--- config.mk ---
export PLATFORM = ihp-sg13g2
export DESIGN_NAME = gates_pipe
export DESIGN_NICKNAME = d
export VERILOG_FILES = /design/src/rtl/gates_pipe_pkg.sv /design/src/rtl/gates_pipe_stage.sv /design/src/rtl/gates_pipe.sv
export SDC_FILE = /design/constraint.sdc
export NUM_CORES = 1
export LEC_CHECK = 0
export ABC_AREA = 1
export BUFFER_PORTS_ARGS = -buffer_cell sg13g2_buf_2
export CAP_MARGIN = 20
export CORE_MARGIN = 20
export CORE_UTILIZATION = 55
export DETAILED_ROUTE_END_ITERATION = 12
export GPL_TIMING_DRIVEN = 0
export MAX_ROUTING_LAYER = Metal4
export PLACE_DENSITY = 0.8
export SLEW_MARGIN = 20
export SYNTH_ARGS = -nofsm -noshare
export SYNTH_HDL_FRONTEND = slang
export SYNTH_HIERARCHICAL = 1
export SYNTH_SLANG_ARGS = --single-unit
--- constraint.sdc ---
create_clock -name iClk -period 2.21 [get_ports iClk]
set_input_delay 0.442 -clock iClk [delete_from_list [all_inputs] [get_ports iClk]]
set_output_delay 0.442 -clock iClk [all_outputs]
set_load 0.05 [all_outputs]
--- src/rtl/gates_pipe_pkg.sv ---
`default_nettype none
// +--------------------------------------------------------------------+
// | Package  : gates_pkg                                               |
// | Purpose  : Shared types and the bitwise operation evaluator for    |
// |            the gates_pipe datapath.                                |
// | Contents : op_e (3-bit operation code), logic_op() single-bit      |
// |            evaluator applied across any operand width.             |
// | Revision : 1.0 - initial release                                   |
// +--------------------------------------------------------------------+
package gates_pkg;

  typedef enum logic [2:0] {
    OP_AND  = 3'd0,
    OP_OR   = 3'd1,
    OP_NOT  = 3'd2,
    OP_NAND = 3'd3,
    OP_NOR  = 3'd4,
    OP_XOR  = 3'd5,
    OP_XNOR = 3'd6,
    OP_PASS = 3'd7
  } op_e;

  // Operations are purely bitwise, so evaluating one bit position is
  // enough; callers loop it over WIDTH, which keeps this width-agnostic.
  function automatic logic logic_op(input op_e op, input logic a, input logic b);
    logic r;
    r = a;
    case (op)
      OP_AND:  r = a & b;
      OP_OR:   r = a | b;
      OP_NOT:  r = ~a;
      OP_NAND: r = ~(a & b);
      OP_NOR:  r = ~(a | b);
      OP_XOR:  r = a ^ b;
      OP_XNOR: r = ~(a ^ b);
      OP_PASS: r = a;
      default: r = a;
    endcase
    return r;
  endfunction

endpackage
`default_nettype wire

--- src/rtl/gates_pipe_stage.sv ---
`default_nettype none
// +--------------------------------------------------------------------+
// | Module   : gates_pipe_stage                                        |
// | Purpose  : One valid/ready register slice with full backpressure.  |
// |            Loads when empty or when downstream takes the held beat.|
// | Ports    : clk_i, rst_ni      clock / async active-low reset       |
// |            in_valid_i/in_data_i/in_ready_o   upstream side         |
// |            out_valid_o/out_data_o/out_ready_i downstream side      |
// | Revision : 1.0 - initial release                                   |
// +--------------------------------------------------------------------+
module gates_pipe_stage
  import gates_pkg::*;
#(
  parameter int              DW      = 8,
  parameter logic [DW-1:0]   RST_VAL = '0
) (
  input  logic          clk_i,
  input  logic          rst_ni,
  input  logic          in_valid_i,
  input  logic [DW-1:0] in_data_i,
  output logic          in_ready_o,
  output logic          out_valid_o,
  output logic [DW-1:0] out_data_o,
  input  logic          out_ready_i
);

  logic          vld_q, vld_d;
  logic [DW-1:0] data_q, data_d;
  logic          adv;

  // The slice may move when it is empty or its beat is being taken.
  assign adv        = !vld_q | out_ready_i;
  assign in_ready_o = adv;

  always_comb begin
    vld_d  = vld_q;
    data_d = data_q;
    if (adv) begin
      vld_d = in_valid_i;
      // Data only loads on a real beat; a bubble leaves stale data behind.
      if (in_valid_i) begin
        data_d = in_data_i;
      end
    end
  end

  always_ff @(posedge clk_i or negedge rst_ni) begin
    if (!rst_ni) begin
      vld_q  <= 1'b0;
      data_q <= RST_VAL;
    end else begin
      vld_q  <= vld_d;
      data_q <= data_d;
    end
  end

  assign out_valid_o = vld_q;
  assign out_data_o  = data_q;

endmodule
`default_nettype wire

--- src/rtl/gates_pipe.sv ---
`default_nettype none
// +--------------------------------------------------------------------+
// | Module   : gates_pipe                                              |
// | Purpose  : Two-stage valid/ready pipeline applying one of eight    |
// |            bitwise operations to two WIDTH-bit operands, with a    |
// |            zero flag and a wrapping delivered-beat counter.        |
// | Ports    : iClk, iRst_n        clock / async active-low reset      |
// |            iA, iB, iOp, iValid, oReady   input beat handshake      |
// |            oY, oZero, oValid, iReady     output beat handshake     |
// |            oCount               deliveries modulo 2^CNT_W          |
// |            oParity              XOR of oY (GATES_PIPE_PARITY_EN)   |
// | Options  : `define GATES_PIPE_PARITY_EN adds the oParity output.   |
// | Revision : 1.0 - initial release                                   |
// +--------------------------------------------------------------------+
module gates_pipe
  import gates_pkg::*;
#(
  parameter int WIDTH = 8,
  parameter int CNT_W = 16
) (
  input  logic             iClk,
  input  logic             iRst_n,
  input  logic [WIDTH-1:0] iA,
  input  logic [WIDTH-1:0] iB,
  input  logic [2:0]       iOp,
  input  logic             iValid,
  output logic             oReady,
  output logic [WIDTH-1:0] oY,
  output logic             oZero,
  output logic             oValid,
  input  logic             iReady,
`ifdef GATES_PIPE_PARITY_EN
  output logic             oParity,
`endif
  output logic [CNT_W-1:0] oCount
);

  localparam int S1_W = 3 + 2 * WIDTH;
`ifdef GATES_PIPE_PARITY_EN
  localparam int              S2_W   = WIDTH + 2;
  localparam logic [S2_W-1:0] S2_RST = {1'b0, 1'b1, {WIDTH{1'b0}}};
`else
  localparam int              S2_W   = WIDTH + 1;
  localparam logic [S2_W-1:0] S2_RST = {1'b1, {WIDTH{1'b0}}};
`endif

  // Stage 1: operands and op code
  logic             s1_vld;
  logic [S1_W-1:0]  s1_data;
  logic [2:0]       s1_op;
  logic [WIDTH-1:0] s1_a, s1_b;
  logic             s2_in_rdy;

  gates_pipe_stage #(
    .DW      (S1_W),
    .RST_VAL ('0)
  ) u_stage1 (
    .clk_i       (iClk),
    .rst_ni      (iRst_n),
    .in_valid_i  (iValid),
    .in_data_i   ({iOp, iA, iB}),
    .in_ready_o  (oReady),
    .out_valid_o (s1_vld),
    .out_data_o  (s1_data),
    .out_ready_i (s2_in_rdy)
  );

  assign {s1_op, s1_a, s1_b} = s1_data;

  // Operation evaluation between the two register slices
  logic [WIDTH-1:0] res;
  logic [S2_W-1:0]  s2_in_data;
  logic [S2_W-1:0]  s2_data;

  always_comb begin
    res = '0;
    for (int i = 0; i < WIDTH; i++) begin
      res[i] = logic_op(op_e'(s1_op), s1_a[i], s1_b[i]);
    end
  end

`ifdef GATES_PIPE_PARITY_EN
  assign s2_in_data = {^res, ~|res, res};
`else
  assign s2_in_data = {~|res, res};
`endif

  // Stage 2: result and flags, driving the outputs directly
  gates_pipe_stage #(
    .DW      (S2_W),
    .RST_VAL (S2_RST)
  ) u_stage2 (
    .clk_i       (iClk),
    .rst_ni      (iRst_n),
    .in_valid_i  (s1_vld),
    .in_data_i   (s2_in_data),
    .in_ready_o  (s2_in_rdy),
    .out_valid_o (oValid),
    .out_data_o  (s2_data),
    .out_ready_i (iReady)
  );

`ifdef GATES_PIPE_PARITY_EN
  assign {oParity, oZero, oY} = s2_data;
`else
  assign {oZero, oY} = s2_data;
`endif

  // Delivered-beat counter; wraps naturally at 2^CNT_W
  logic [CNT_W-1:0] count_q, count_d;

  always_comb begin
    count_d = count_q;
    if (oValid && iReady) begin
      count_d = count_q + CNT_W'(1);
    end
  end

  always_ff @(posedge iClk or negedge iRst_n) begin
    if (!iRst_n) begin
      count_q <= '0;
    end else begin
      count_q <= count_d;
    end
  end

  assign oCount = count_q;

endmodule
`default_nettype wire

# After elaboration in Yosys (flattened, before gate mapping)
# Cells that the tools add are included.
# Widths: inputs -> output; s select.
[op_classes] add_sub_neg=1 eq_ne=7 n_mux=8 bitwise=58 reduce_logical=8
[ops] cell="$pmux 1 s8" count=8
[ops] cell="$not 1->1" count=32
[ops] cell="$add 16x1->16 const B" count=1
[ops] cell="$eq 3x3->1 const B" count=4
[ops] cell="$or 1x1->1" count=10
[ops] cell="$and 1x1->1" count=8
[ops] cell="$reduce_or 8->1" count=1
[ops] cell="$xor 1x1->1" count=8
[ops] cell="$eq 3x2->1 const B" count=2
[ops] cell="$reduce_and 2->1" count=2
[ops] cell="$eq 3x1->1 const B" count=1
[ops] cell="$logic_not 1->1" count=3
[ops] cell="$logic_not 3->1" count=1
[ops] cell="$logic_and 1x1->1" count=1
[word_totals] ff_bits=46 inputBits=23 out_inout_bits=27 word_cells=87

# Longest topological paths before layout
# Gate-level depths: netlist of run 1.
[depth] word_depth=5 ltp_mapped=12 depth_no_buf=12

# Cells and area by module
# The synthesis of run 1 kept the hierarchy.
[by_module_without_submodules] mod="gates_pipe" instances=1 cells_each=191 area_each_um2=2255.3
[by_module_without_submodules] mod="gates_pipe_stage at u_stage1" instances=1 cells_each=87 area_each_um2=1725.5
[by_module_without_submodules] mod="gates_pipe_stage at u_stage2" instances=1 cells_each=45 area_each_um2=818.3

# Least setup slack after synthesis of run 1
# Ideal clock, no wire load.
[synth_path] kind="input-to-reg" startpoint="input iReady" endpoint="register count_q[15] (netlist: oCount[15])" setup_ns=0.120 arrival_time_ns=1.476 setup_slack_ns=0.614 cell_stages=8 n_path_buf=0 path_cell_list="nand3_1 -> nor2_2 -> nand4_1 -> nor3_2 -> nand3_1 -> nor3_2 -> nor2b_1 -> nor2_1"
[synth_via] elab_chain_len=1
[synth_rtl] element="from (decl)" line="gates_pipe.sv:31" rtl="input logic iReady,"
[synth_rtl] element="$logic_and 1x1->1" line="gates_pipe.sv:114" rtl="if (oValid && iReady) begin"
[synth_rtl] element="to (signal assigned)" line="gates_pipe.sv:123" rtl="count_q <= count_d;"
[synth_rtl] element="to (decl)" line="gates_pipe.sv:110" rtl="logic [CNT_W-1:0] count_q, count_d;"
# Every way passes these cells.
# A chain may end at the register's enable or synchronous reset.

# Final worst setup path of run 1
[layout_path] startpoint="input iReady" endpoint="output oReady"
[layout_via] elab_chain_len=2
[layout_rtl] element="$or 1x1->1" line="gates_pipe_stage.sv:32" rtl="assign adv = !vld_q | out_ready_i;"
[layout_rtl] element="named net s2_in_rdy" line="gates_pipe.sv:52" rtl="logic s2_in_rdy;"
[layout_rtl] element="$or 1x1->1" line="gates_pipe_stage.sv:32"
[layout_rtl] element="to (decl)" line="gates_pipe.sv:27" rtl="output logic oReady,"
# The timed path passes the listed nets, and every way through them passes these cells.

==> results of run 1 <==
[metrics by stage]
stage / std cells / cell area, µm² / utilization [%] / setup WS (ns) / power [W]
floorplan: 323 / 4800 / - / 0.614 / 0.00198
global placement: 372 / 5240 / 62.1 / 0.328 / 0.00216
detailed placement: 389 / 5370 / 63.5 / 0.318 / 0.00220
CTS: 400 / 5510 / 65.2 / 0.336 / 0.00253
global route: 400 / 5510 / 65.2 / 0.282 / 0.00263
finish: 400 / 5510 / 65.2 / 0.365 / 0.00252
[final cells by class]
class | count | share of cell area, %
timing repair buffer | 66 | 10.3
multi-input combinational | 237 | 39.4
clock buffer | 9 | 2.37
sequential | 46 | 40.9
clock inverter | 2 | 0.198
buffer | 10 | 3.75
inverter | 30 | 3.03
[power by group through the flow]
| stage | Sequential (W) | Combinational (W) | Clock [W] |
|---|---|---|---|
| final | 0.00144 | 0.000748 | 0.000333 |
| after global routing | 0.00145 | 0.000814 | 0.000366 |
| after CTS | 0.00144 | 0.000753 | 0.000339 |
| after detailed placement | 0.00145 | 0.000750 | 0 |
| after global placement | 0.00145 | 0.000718 | 0 |
| after floorplan | 0.00164 | 0.000336 | 0 |
[worst max-delay path by stage]
stage / endpoint / slack (ns) / depth (start not counted)
2_1_floorplan: oCount[15] / 0.61 / 8
3_3_place_gp: oCount[15] / 0.33 / 9
3_5_place_dp: oCount[15] / 0.32 / 8
4_1_cts: oReady / 0.34 / 10
5_1_grt: oReady / 0.28 / 10
6_report: oReady / 0.37 / 10
[worst max-delay path: cells and delay by family]
family | cells | cell delay, ns
buffers and inverters | 8 | 0.85
and+or+nand+nor | 2 | 0.11
[per-layer routing]
metal	part of all wire [%]	global-route usage (%)	up-vias	wire length, µm
Metal5	0	-	-	0
Metal2	55	18.4	1007	4870
Metal4	1.3	0	0	113
Metal1	-	-	1239	-
Metal3	43	10.7	32	3810
[cell families (layout without fill, tap and decap cells)]
logic type / count (synthesis) / in the layout / share of synthesized area [%]
buffers and inverters: 40 / 117 / 7.79
AO/OA/AOI/OAI: 38 / 38 / 7.22
XOR/XNOR: 11 / 11 / 3.33
AND/OR/NAND/NOR: 188 / 188 / 34.7
flip-flops: 46 / 46 / 47.0
[sequential cells by signal, summed over array words and instances, names as in the netlist]
name / count
u_stage2/out_data_o: 9
u_stage2/out_valid_o: 1
u_stage1/out_data_o: 19
oCount: 16
u_stage1/out_valid_o: 1
[cells in the final DEF (no fill, tap or decap), drive strengths merged, types with 5 or more instances in the layout]
| cell type | n |
|---|---|
| o21ai | 32 |
| nand2 | 111 |
| nand4 | 11 |
| nor2b | 6 |
| nor2 | 17 |
| a21oi | 5 |
| nand3 | 34 |
| buf | 85 |
| nor3 | 7 |
| xnor2 | 7 |
| dfrbpq | 46 |
| inv | 32 |
==> metrics.md, run 1 <==
| Metric | Value |
|---|---|
| Hold crit path type | `reg2reg` |
| Start point of the worst hold path | `u_stage2/out_data_o[4]` |
| WHS Path Cells | `2` |
| Yosys top cell by area | `dfrbpq_1` |
| Worst Hold Endpoint | `u_stage2/out_data_o[4]` |
| Clock share of power | `around an eighth` |
| Global-route wire length before repair | `around 14000 µm` |
| Layout Skew | `0.00782 ns` |
| Part of the Yosys area used for sequential elements | `a little under half` |
| Slowest CP cell | `buf_2` |
| Final hold violation count | `0` |
| Max-fanout violation count | `0` |
| Count leader, synth | `nand2_1` |
| Antenna cell count | `0` |
| Initial antenna violation count | `0` |
| Post-CTS Hold Buffers | `0` |
| CTS sink count | `between 40 and 50` |
| Worst-path clk slew | `roughly 0.050 ns` |
| Setup-failing EPs final | `0` |
| Switching Fraction | `between 30% and 40%` |
| Slew headroom | `around three quarters` |
| Max-cap violations | `0` |
| Top cell type's share of synthesized area | `a little under half` |
| Die X | `approximately 130 µm` |
| Maximum VDD drop | `~4000 µV` |
| Synth Flop Type | `dfrbpq_1` |
| Outcome | `completed` |
| Final worst-path cycle share | `83.5%` |
| Setup crit start | `iReady` |
| Hold Slack | `roughly 0.29 ns` |
| Post-synth cell types | `23` |
| Cts bufs inserted | `9` |
| Synthesized netlist cell count | `~320` |
| Pint | `0.00175 W` |
| Area growth syn-to-layout | `14.8%` |
| Critical Path End Type | `primary output` |
| CTS root buf | `buf_4` |
| Crit path DAT | `around 1.4 ns` |
| Post-synthesis area per instance | `about 15 µm²` |
| Max Clock Freq | `542 MHz` |
| Gate power share | `29.7%` |
| # IOs | `50` |
| Clock Latency Late Sink | `roughly 0.23 ns` |
| Min cycle time layout | `approximately 1.8 ns` |
| Power Density | `approximately 460 nW/µm²` |
| Startpoint Class | `primary input` |
| Rows | `24` |
| Core area | `8450 µm²` |
| IO buf count | `between 40 and 50` |
| Warnings from Yosys | `5` |
| WL per Instance | `around 22 µm` |
| Reg power frac | `approximately 57%` |
| Worst-Margin Slew | `between 0.6 and 0.7 ns` |
| Fillers | `~440` |
| Setup bufs post-CTS | `0` |
| Clock Path Buffers | `2` |
| CP Max Fanout | `8` |
| Crit path cell chain | `buf_2, inv_2, nand2_2, buf_8, buf_1, inv_2, nand2_2, buf_4, buf_1, buf_2` |
| Register-to-Register Path Depth | `7` |
| Post-Syn Area | `between 4000 and 5000 µm²` |
| Data required, critical path | `between 1.5 and 2 ns` |
| H-tree levels | `3` |
| Synth area leaders | `dfrbpq_1, nand2_1, nand2_2, nand3_1, o21ai_1` |
| Number of synthesized register bits | `46` |
| RSZ-0062 raised after global routing | `false` |
| Die ar. | `between 15000 and 20000 µm²` |
| GRT Resource Usage Total | `under 10%` |
| Nets | `423` |
| FF-to-FF Start | `u_stage2/out_valid_o` |
| Initial Utilization | `between 50% and 60%` |
| Final ANT Viol Nets | `0` |
| Via density | `5.70` |
| Setup TNS | `0 ns` |
| Final WL | `~9000 µm` |
| Fin. max-slew vios | `0` |
| Crit Path Class | `in2out` |
| Final Wtd Congestion | `0.607` |
| CTS tree | `done` |
| Die Y | `about 130 µm` |
| FF+latch area | `roughly 2300 µm²` |
| Well tap count | `0` |
| Vias in the first global route | `2314` |
| Total iterations of the first detailed-routing run | `4` |
| Post-DP HPWL | `6940 µm` |
| Synth Net Count | `roughly 350` |
| Multi-input logic area | `around 2200 µm²` |
| Post-cts sizing count | `0` |
| Top post-synthesis cells by count | `nand2_1, dfrbpq_1, nand2_2, nand3_1, o21ai_1` |
| CP peak stage delay | `0.20 ns` |
| Gr ovfl total | `0` |
| Share of cells above drive strength 1 | `28.2%` |
| Leakage Power | `215 nW` |
| Detailed Route Iter0 Violations | `150` |
| Net Switching | `about 0.00077 W` |
| Largest net degree at the start of global routing | `9` |
| FF-to-FF setup slack | `between 0.5 and 0.6 ns` |
| Vias post-DR | `around 2300` |
| Drt drc | `0` |
| FF-to-FF End | `oCount[15]` |
Note: power is estimated with default switching activity, not from simulation.
==> run 2, diff against run 1 <==
--- a/config.mk
+++ b/config.mk
@@ -9,11 +9,11 @@
 export BUFFER_PORTS_ARGS = -buffer_cell sg13g2_buf_2
 export CAP_MARGIN = 20
 export CORE_MARGIN = 20
-export CORE_UTILIZATION = 55
+export CORE_UTILIZATION = 51
 export DETAILED_ROUTE_END_ITERATION = 12
 export GPL_TIMING_DRIVEN = 0
 export MAX_ROUTING_LAYER = Metal4
-export PLACE_DENSITY = 0.8
+export PLACE_DENSITY = 0.78
 export SLEW_MARGIN = 20
 export SYNTH_ARGS = -nofsm -noshare
 export SYNTH_HDL_FRONTEND = slang
==> constraint.sdc (replaced) <==
create_clock -name iClk -period 1.6 [get_ports iClk]
set_input_delay 0.32 -clock iClk [delete_from_list [all_inputs] [get_ports iClk]]
set_output_delay 0.32 -clock iClk [all_outputs]
set_load 0.05 [all_outputs]
==> run 2 against run 1 <==
Clock power up 41%. Sequential cell count unchanged. Setup slack worse by 0.24 ns. Critical endpoint unchanged. Final cell count is 0.75% higher. Via count increased by 1.1%. First-iteration DRC count fell by 34%. Total power up 39%.
==> metrics.md, run 2 (same netlist as run 1, synthesis figures left out) <==
| Metric | Value |
|---|---|
| Outcome | `completed` |
| Pre-CTS WS | `-0.244 ns (-0.562 ns)` |
| Worst-path clk slew | `0.05 ns (about the same)` |
| Startpoint Class | `flip-flop` |
| Total power | `0.00349 W (+39%)` |
| Data required, critical path | `1.28 ns (-0.49 ns)` |
| WP buf/inv | `6 (-2)` |
| Final hold violation count | `0 (unchanged)` |
| CP Max Fanout | `8 (unchanged)` |
| Die Y | `137 µm (+2.7%)` |
| Critical Path End Type | `primary output` |
| Gate power share | `29.6% (about the same)` |
| Placed cells | `389 (unchanged)` |
| Detailed Route Iter0 Violations | `99 (-34%)` |
| Pint | `0.00243 W (+39%)` |
| Final instance area | `5580 µm² (+1.3%)` |
| Crit Path Class | `reg2out` |
| Clock Path Buffers | `2 (unchanged)` |
| Die X | `137 µm (+2.7%)` |
| Slew headroom | `87.5% (+12 points)` |
| Power Density | `626 nW/µm² (+37%)` |
| Nets | `426 (+0.71%)` |
| Largest net degree at the start of global routing | `9 (unchanged)` |
| Hold crit path type | `in2reg` |
| Min cycle time layout | `approximately 1.5 ns` |
| Final worst-path cycle share | `around 90%` |
| CTS tree | `done` |
| Die ar. | `18800 µm² (+5.5%)` |
| Vias in the first global route | `2397 (+3.6%)` |
| Leakage Power | `234 nW (+8.6%)` |
| Final WL | `9070 µm (+3.1%)` |
| Vias post-DR | `2303 (+1.1%)` |
| Net Switching | `0.00107 W (+39%)` |
| Number of flip-flops in the largest register | `19 (unchanged)` |
| Fillers | `451 (+2.7%)` |
| Global-route wire length before repair | `14600 µm (+3.5%)` |
| Fin util | `63.7% (-1.5 points)` |
| Max-fanout violation count | `0 (unchanged)` |
| Max Clock Freq | `approximately 680 MHz` |
| WL per Instance | `22.5 µm (+2.4%)` |
| Rows | `24 (unchanged)` |
| Cts bufs inserted | `9 (unchanged)` |
| Most frequent cells in the layout | `nand2_1, buf_2, dfrbpq_1` |
| CP peak stage delay | `0.21 ns (about the same)` |
| Final Wtd Congestion | `0.608 (+0.13%)` |
| Crit path cell chain | `nand2_2, buf_8, buf_2, inv_2, nand2_2, buf_4, buf_4, buf_8` |
| Via density | `5.71 (+0.34%)` |
| Antenna cell count | `0 (unchanged)` |
| Max-cap violations | `0 (unchanged)` |
| RSZ-0062 raised after global routing | `false` |
| Maximum VDD drop | `8290 µV (+110%)` |
| Worst-Margin Slew | `0.314 ns (-0.302 ns)` |
| Setup-failing EPs final | `0 (unchanged)` |
| IO buf count | `49 (unchanged)` |
| Initial Utilization | `54.8% (-2.0 points)` |
| Initial antenna violation count | `0 (unchanged)` |
| GRT Resource Usage Total | `9.45% (-0.37 points)` |
| H-tree levels | `3 (unchanged)` |
| Well tap count | `0 (unchanged)` |
| CTS root buf | `buf_4` |
| Core area | `8750 µm² (+3.6%)` |
| Share of cells above drive strength 1 | `29.8% (+1.5 points)` |
| Post-DP HPWL | `7020 µm (+1.1%)` |
| Most common library cell in the layout ignoring fill and taps | `nand2_1` |
| Area growth syn-to-layout | `16.3%` |
| Clock share of power | `13.4% (+0.2 points)` |
| Final cell count without fillers | `403 (+0.75%)` |
| # IOs | `50 (unchanged)` |
| Drt drc | `0 (unchanged)` |
| Final ANT Viol Nets | `0 (unchanged)` |
| PnR worst setup slack | `0.127 ns (-0.239 ns)` |
| Slowest CP cell | `dfrbpq_2` |
| Reg power frac | `57.0% (about the same)` |
| CP top delay family | `buffers and inverters` |
| CTS sink count | `46 (unchanged)` |
| Fin. max-slew vios | `0 (unchanged)` |
| Gr ovfl total | `0 (unchanged)` |
| Placed Area | `5370 µm² (unchanged)` |
| Switching Fraction | `30.5% (about the same)` |
| Crit path DAT | `1.15 ns (-0.25 ns)` |
| Total iterations of the first detailed-routing run | `4 (unchanged)` |
| Clock Latency Late Sink | `0.23 ns (about the same)` |
| Layout Skew | `0.00651 ns (-0.00132 ns)` |
| Post-CTS Hold Buffers | `0 (unchanged)` |
run 2: cell types whose count changed in the layout (fill, tap and decap cells not counted):
cell      before  now
nor3_2         2    5
buf_2         49   50
dfrbpq_1      46   45
buf_8          5    6
buf_4         11   12
dfrbpq_2       0    1
nor3_1         5    2
run 2: final timing paths:
path	start	endpoint	slack, ns	cells past startpoint
max	u_stage2/out_valid_o	oReady	0.13	8
min	iB[3]	u_stage1/out_data_o[3]	0.26	3
max reg2reg	u_stage2/out_valid_o	oCount[14]	0.17	8
min reg2reg	u_stage2/out_data_o[5]	u_stage2/out_data_o[5]	0.29	2
max in group asynchronous	iRst_n	u_stage1/out_data_o[11]	0.57	4
min in group asynchronous	iRst_n	u_stage2/out_data_o[3]	0.59	3
run 2: layout make-up:
type	instances	area, µm²	share of cell area [%]
Inverter	30	167	2.99
Multi-Input combinational cell	237	2190	39.3
Buffer	10	207	3.71
Timing Repair Buffer	69	615	11.0
Clock buffer	9	131	2.34
Clock inverter	2	10.9	0.195
Sequential cell	46	2260	40.4
run 2: layer usage:
metal | global-route usage, % | vias to the layer above | wire length (µm)
Metal2 | 18.0 | 997 | 4900
Metal1 | - | 1248 | -
Metal4 | 0 | 0 | 280
Metal5 | - | - | 0
Metal3 | 10.1 | 58 | 3890
run 2: timing repair:
item                                   CTS  global route
gates cloned                             0             0
pin swaps                                1             0
setup endpoints to repair                3             4
endpoints found under the hold margin    0             0
setup buffers                            3             0
resized for setup                        3             6
run 2: power groups by stage:
stage	combinational, W	clock, W	sequential (W)
3_5_place_dp	0.00104	0	0.00201
5_1_grt	0.00113	0.000525	0.00202
4_1_cts	0.00104	0.000479	0.00199
3_3_place_gp	0.000994	0	0.00200
6_report	0.00103	0.000468	0.00199
2_1_floorplan	0.000464	0	0.00227
run 2: stage by stage:
step                hold WS (ns)  setup TNS (ns)
floorplan                  0.266               0
global placement           0.275          -0.397
detailed placement         0.279          -0.829
CTS                        0.256               0
global route               0.244               0
finish                     0.261               0
run 2: tightest hold or removal path, stage by stage:
cell and delay, ns:
buf_2 0.06, nand3_1 0.04, nand2_2 0.04
==> run 3, diff against run 2 <==
--- a/config.mk
+++ b/config.mk
@@ -6,14 +6,15 @@
 export NUM_CORES = 1
 export LEC_CHECK = 0
 export ABC_AREA = 1
-export BUFFER_PORTS_ARGS = -buffer_cell sg13g2_buf_2
 export CAP_MARGIN = 20
 export CORE_MARGIN = 20
-export CORE_UTILIZATION = 51
+export CORE_UTILIZATION = 55
 export DETAILED_ROUTE_END_ITERATION = 12
+export DONT_BUFFER_PORTS = 1
 export GPL_TIMING_DRIVEN = 0
 export MAX_ROUTING_LAYER = Metal4
-export PLACE_DENSITY = 0.78
+export PLACE_DENSITY = 0.76
+export SETUP_SLACK_MARGIN = 0.2
 export SLEW_MARGIN = 20
 export SYNTH_ARGS = -nofsm -noshare
 export SYNTH_HDL_FRONTEND = slang
==> run 3 against run 2 <==
Sequential power up 17%. Critical path depth increased by 4. Clock skew increased by 0.0015 ns.
==> metrics.md, run 3 (same netlist as run 1, synthesis figures left out) <==
| Metric | Value |
|---|---|
| Setup-failing EPs final | `0 (unchanged)` |
| Post-CTS Hold Buffers | `0 (unchanged)` |
| Startpoint Class | `flip-flop` |
| Total iterations of the first detailed-routing run | `4 (unchanged)` |
| Worst-path clk slew | `0.05 ns (about the same)` |
| Fin. max-slew vios | `0 (unchanged)` |
| Number of flip-flops in the largest register | `19 (unchanged)` |
| Placed Area | `4870 µm² (-9.3%)` |
| CTS sink count | `46 (unchanged)` |
| Critical Path End Type | `flip-flop` |
| Nets | `389 (-8.7%)` |
| H-tree levels | `3 (unchanged)` |
| Min cycle time layout | `1.40 ns (-0.0694 ns)` |
| Antenna cell count | `0 (unchanged)` |
| Detailed Route Iter0 Violations | `134 (+35%)` |
| Post-DP HPWL | `6200 µm (-12%)` |
| Data required, critical path | `1.71 ns (+0.43 ns)` |
| GRT Resource Usage Total | `9.56% (+0.11 points)` |
| Most frequent cells in the layout | `nand2_1, nand2_2, dfrbpq_1` |
| Placed cells | `332 (-15%)` |
| # IOs | `50 (unchanged)` |
| Area growth syn-to-layout | `12.5%` |
| Cts bufs inserted | `9 (unchanged)` |
| Layout Skew | `0.00797 ns (+0.00146 ns)` |
| Setup crit start | `u_stage2/out_valid_o` |
| Global-route wire length before repair | `13600 µm (-7.0%)` |
| RSZ-0062 raised after global routing | `true` |
| Final instance area | `5400 µm² (-3.3%)` |
| Setup TNS | `0 ns (unchanged)` |
| Initial antenna violation count | `0 (unchanged)` |
| Final worst-path cycle share | `87.7% (-4.3 points)` |
| Core area | `8450 µm² (-3.5%)` |
| Fillers | `429 (-4.9%)` |
| Max-fanout violation count | `0 (unchanged)` |
| Final cell count without fillers | `371 (-7.9%)` |
| Final hold violation count | `0 (unchanged)` |
| WL per Instance | `23.5 µm (+4.5%)` |
| Final Wtd Congestion | `0.620 (+1.9%)` |
| Slowest CP cell | `dfrbpq_2` |
| CP peak stage delay | `0.28 ns (+0.07 ns)` |
| Max Clock Freq | `712 MHz (+4.9%)` |
| Crit path DAT | `1.51 ns (+0.36 ns)` |
| Vias in the first global route | `2193 (-8.5%)` |
| CP Max Fanout | `4 (-4)` |
| Largest net degree at the start of global routing | `47 (+38)` |
| FF-to-FF Start | `u_stage2/out_valid_o` |
| Crit path cell chain | `nand3_1, buf_1, buf_1, buf_1, buf_1, buf_1, buf_1, buf_2, buf_8, nor3_2, a21oi_1, nor2b_1` |
| Via density | `5.95 (+4.1%)` |
| CTS tree | `done` |
| Vias post-DR | `2206 (-4.2%)` |
| Power Density | `645 nW/µm² (+3.0%)` |
| Most common library cell in the layout ignoring fill and taps | `nand2_1` |
| IO buf count | `0 (-100%)` |
| CTS root buf | `buf_4` |
| Clock Path Buffers | `2 (unchanged)` |
| Multi-input logic area | `2220 µm² (+1.4%)` |
| Final WL | `8730 µm (-3.8%)` |
| FF+latch area | `2260 µm² (+0.40%)` |
| Slew headroom | `85.4% (-2.0 points)` |
| Max-cap violations | `0 (unchanged)` |
| Share of cells above drive strength 1 | `23.7% (-6.1 points)` |
| Maximum VDD drop | `10400 µV (+26%)` |
| Outcome | `completed` |
| Die X | `133 µm (-2.6%)` |
| Clock Latency Late Sink | `0.23 ns (about the same)` |
| Hold Slack | `0.185 ns (-0.0763 ns)` |
| Initial Utilization | `56.8% (+2.0 points)` |
| Hold crit path type | `in2async` |
| Final ANT Viol Nets | `0 (unchanged)` |
| Gr ovfl total | `0 (unchanged)` |
| Leakage Power | `225 nW (-3.5%)` |
| Cell mode on critical path | `buf_1` |
| Die Y | `133 µm (-2.6%)` |
| Worst-Margin Slew | `0.365 ns (+0.0509 ns)` |
| Crit Path Class | `reg2reg` |
| Drt drc | `0 (unchanged)` |
| Well tap count | `0 (unchanged)` |
| Die ar. | `17800 µm² (-5.2%)` |
| Rows | `24 (unchanged)` |
==> run 3: layout make-up <==
class / instances / share of cell area, %
Sequential cell: 46 / 41.9
Multi-Input combinational cell: 237 / 41.2
Buffer: 10 / 4.07
Inverter: 30 / 3.29
Clock inverter: 2 / 0.202
Clock buffer: 14 / 3.09
Timing Repair Buffer: 32 / 6.18
==> run 3: worst max-delay path, delay by kind of cell, from the launching register on <==
| kind | cells | cell delay (ns) |
|---|---|---|
| buffers and inverters | 8 | 0.61 |
| AO/OA/AOI/OAI | 1 | 0.08 |
| AND/OR/NAND/NOR | 3 | 0.31 |
| flip-flops | 1 | 0.28 |
==> run 3: worst paths after layout <==
kind,endpoint,slack [ns],cells after the start
max,oCount[6],0.20,12
min in group iClk,u_stage1/out_data_o[9],0.20,2
max in group asynchronous,u_stage1/out_data_o[5],1.38,0
max reg2reg,oCount[6],0.20,12
min reg2reg,u_stage2/out_data_o[8],0.29,2
min,u_stage2/out_data_o[2],0.18,0
==> run 3: layer usage <==
metal | up-vias | wire length [µm] | GRT usage (%)
Metal1 | 1182 | - | -
Metal2 | 967 | 4690 | 17.8
Metal3 | 57 | 3790 | 10.2
Metal4 | 0 | 252 | 0.485
Metal5 | - | 0 | -
==> run 3: what timing repair did <==
item / CTS / global route
resized for setup: 10 / 20
setup buffers: 12 / 11
pin swaps: 3 / 10
endpoints found under the setup margin: 23 / 26
==> run 3: power breakdown <==
group | internal [W] | switching (W)
combinational | 0.000299 | 0.000357
sequential | 0.00188 | 0.000441
clock | 0.000246 | 0.000261
==> run 3: metrics by stage <==
stage	utilization, %	power, W	worst slack (ns)
global route	63.9	0.00365	0.0966
finish	63.9	0.00348	0.196
floorplan	-	0.00274	0.134
detailed placement	57.6	0.00289	-0.0958
global placement	56.9	0.00285	-0.0617
CTS	61.3	0.00343	0.120
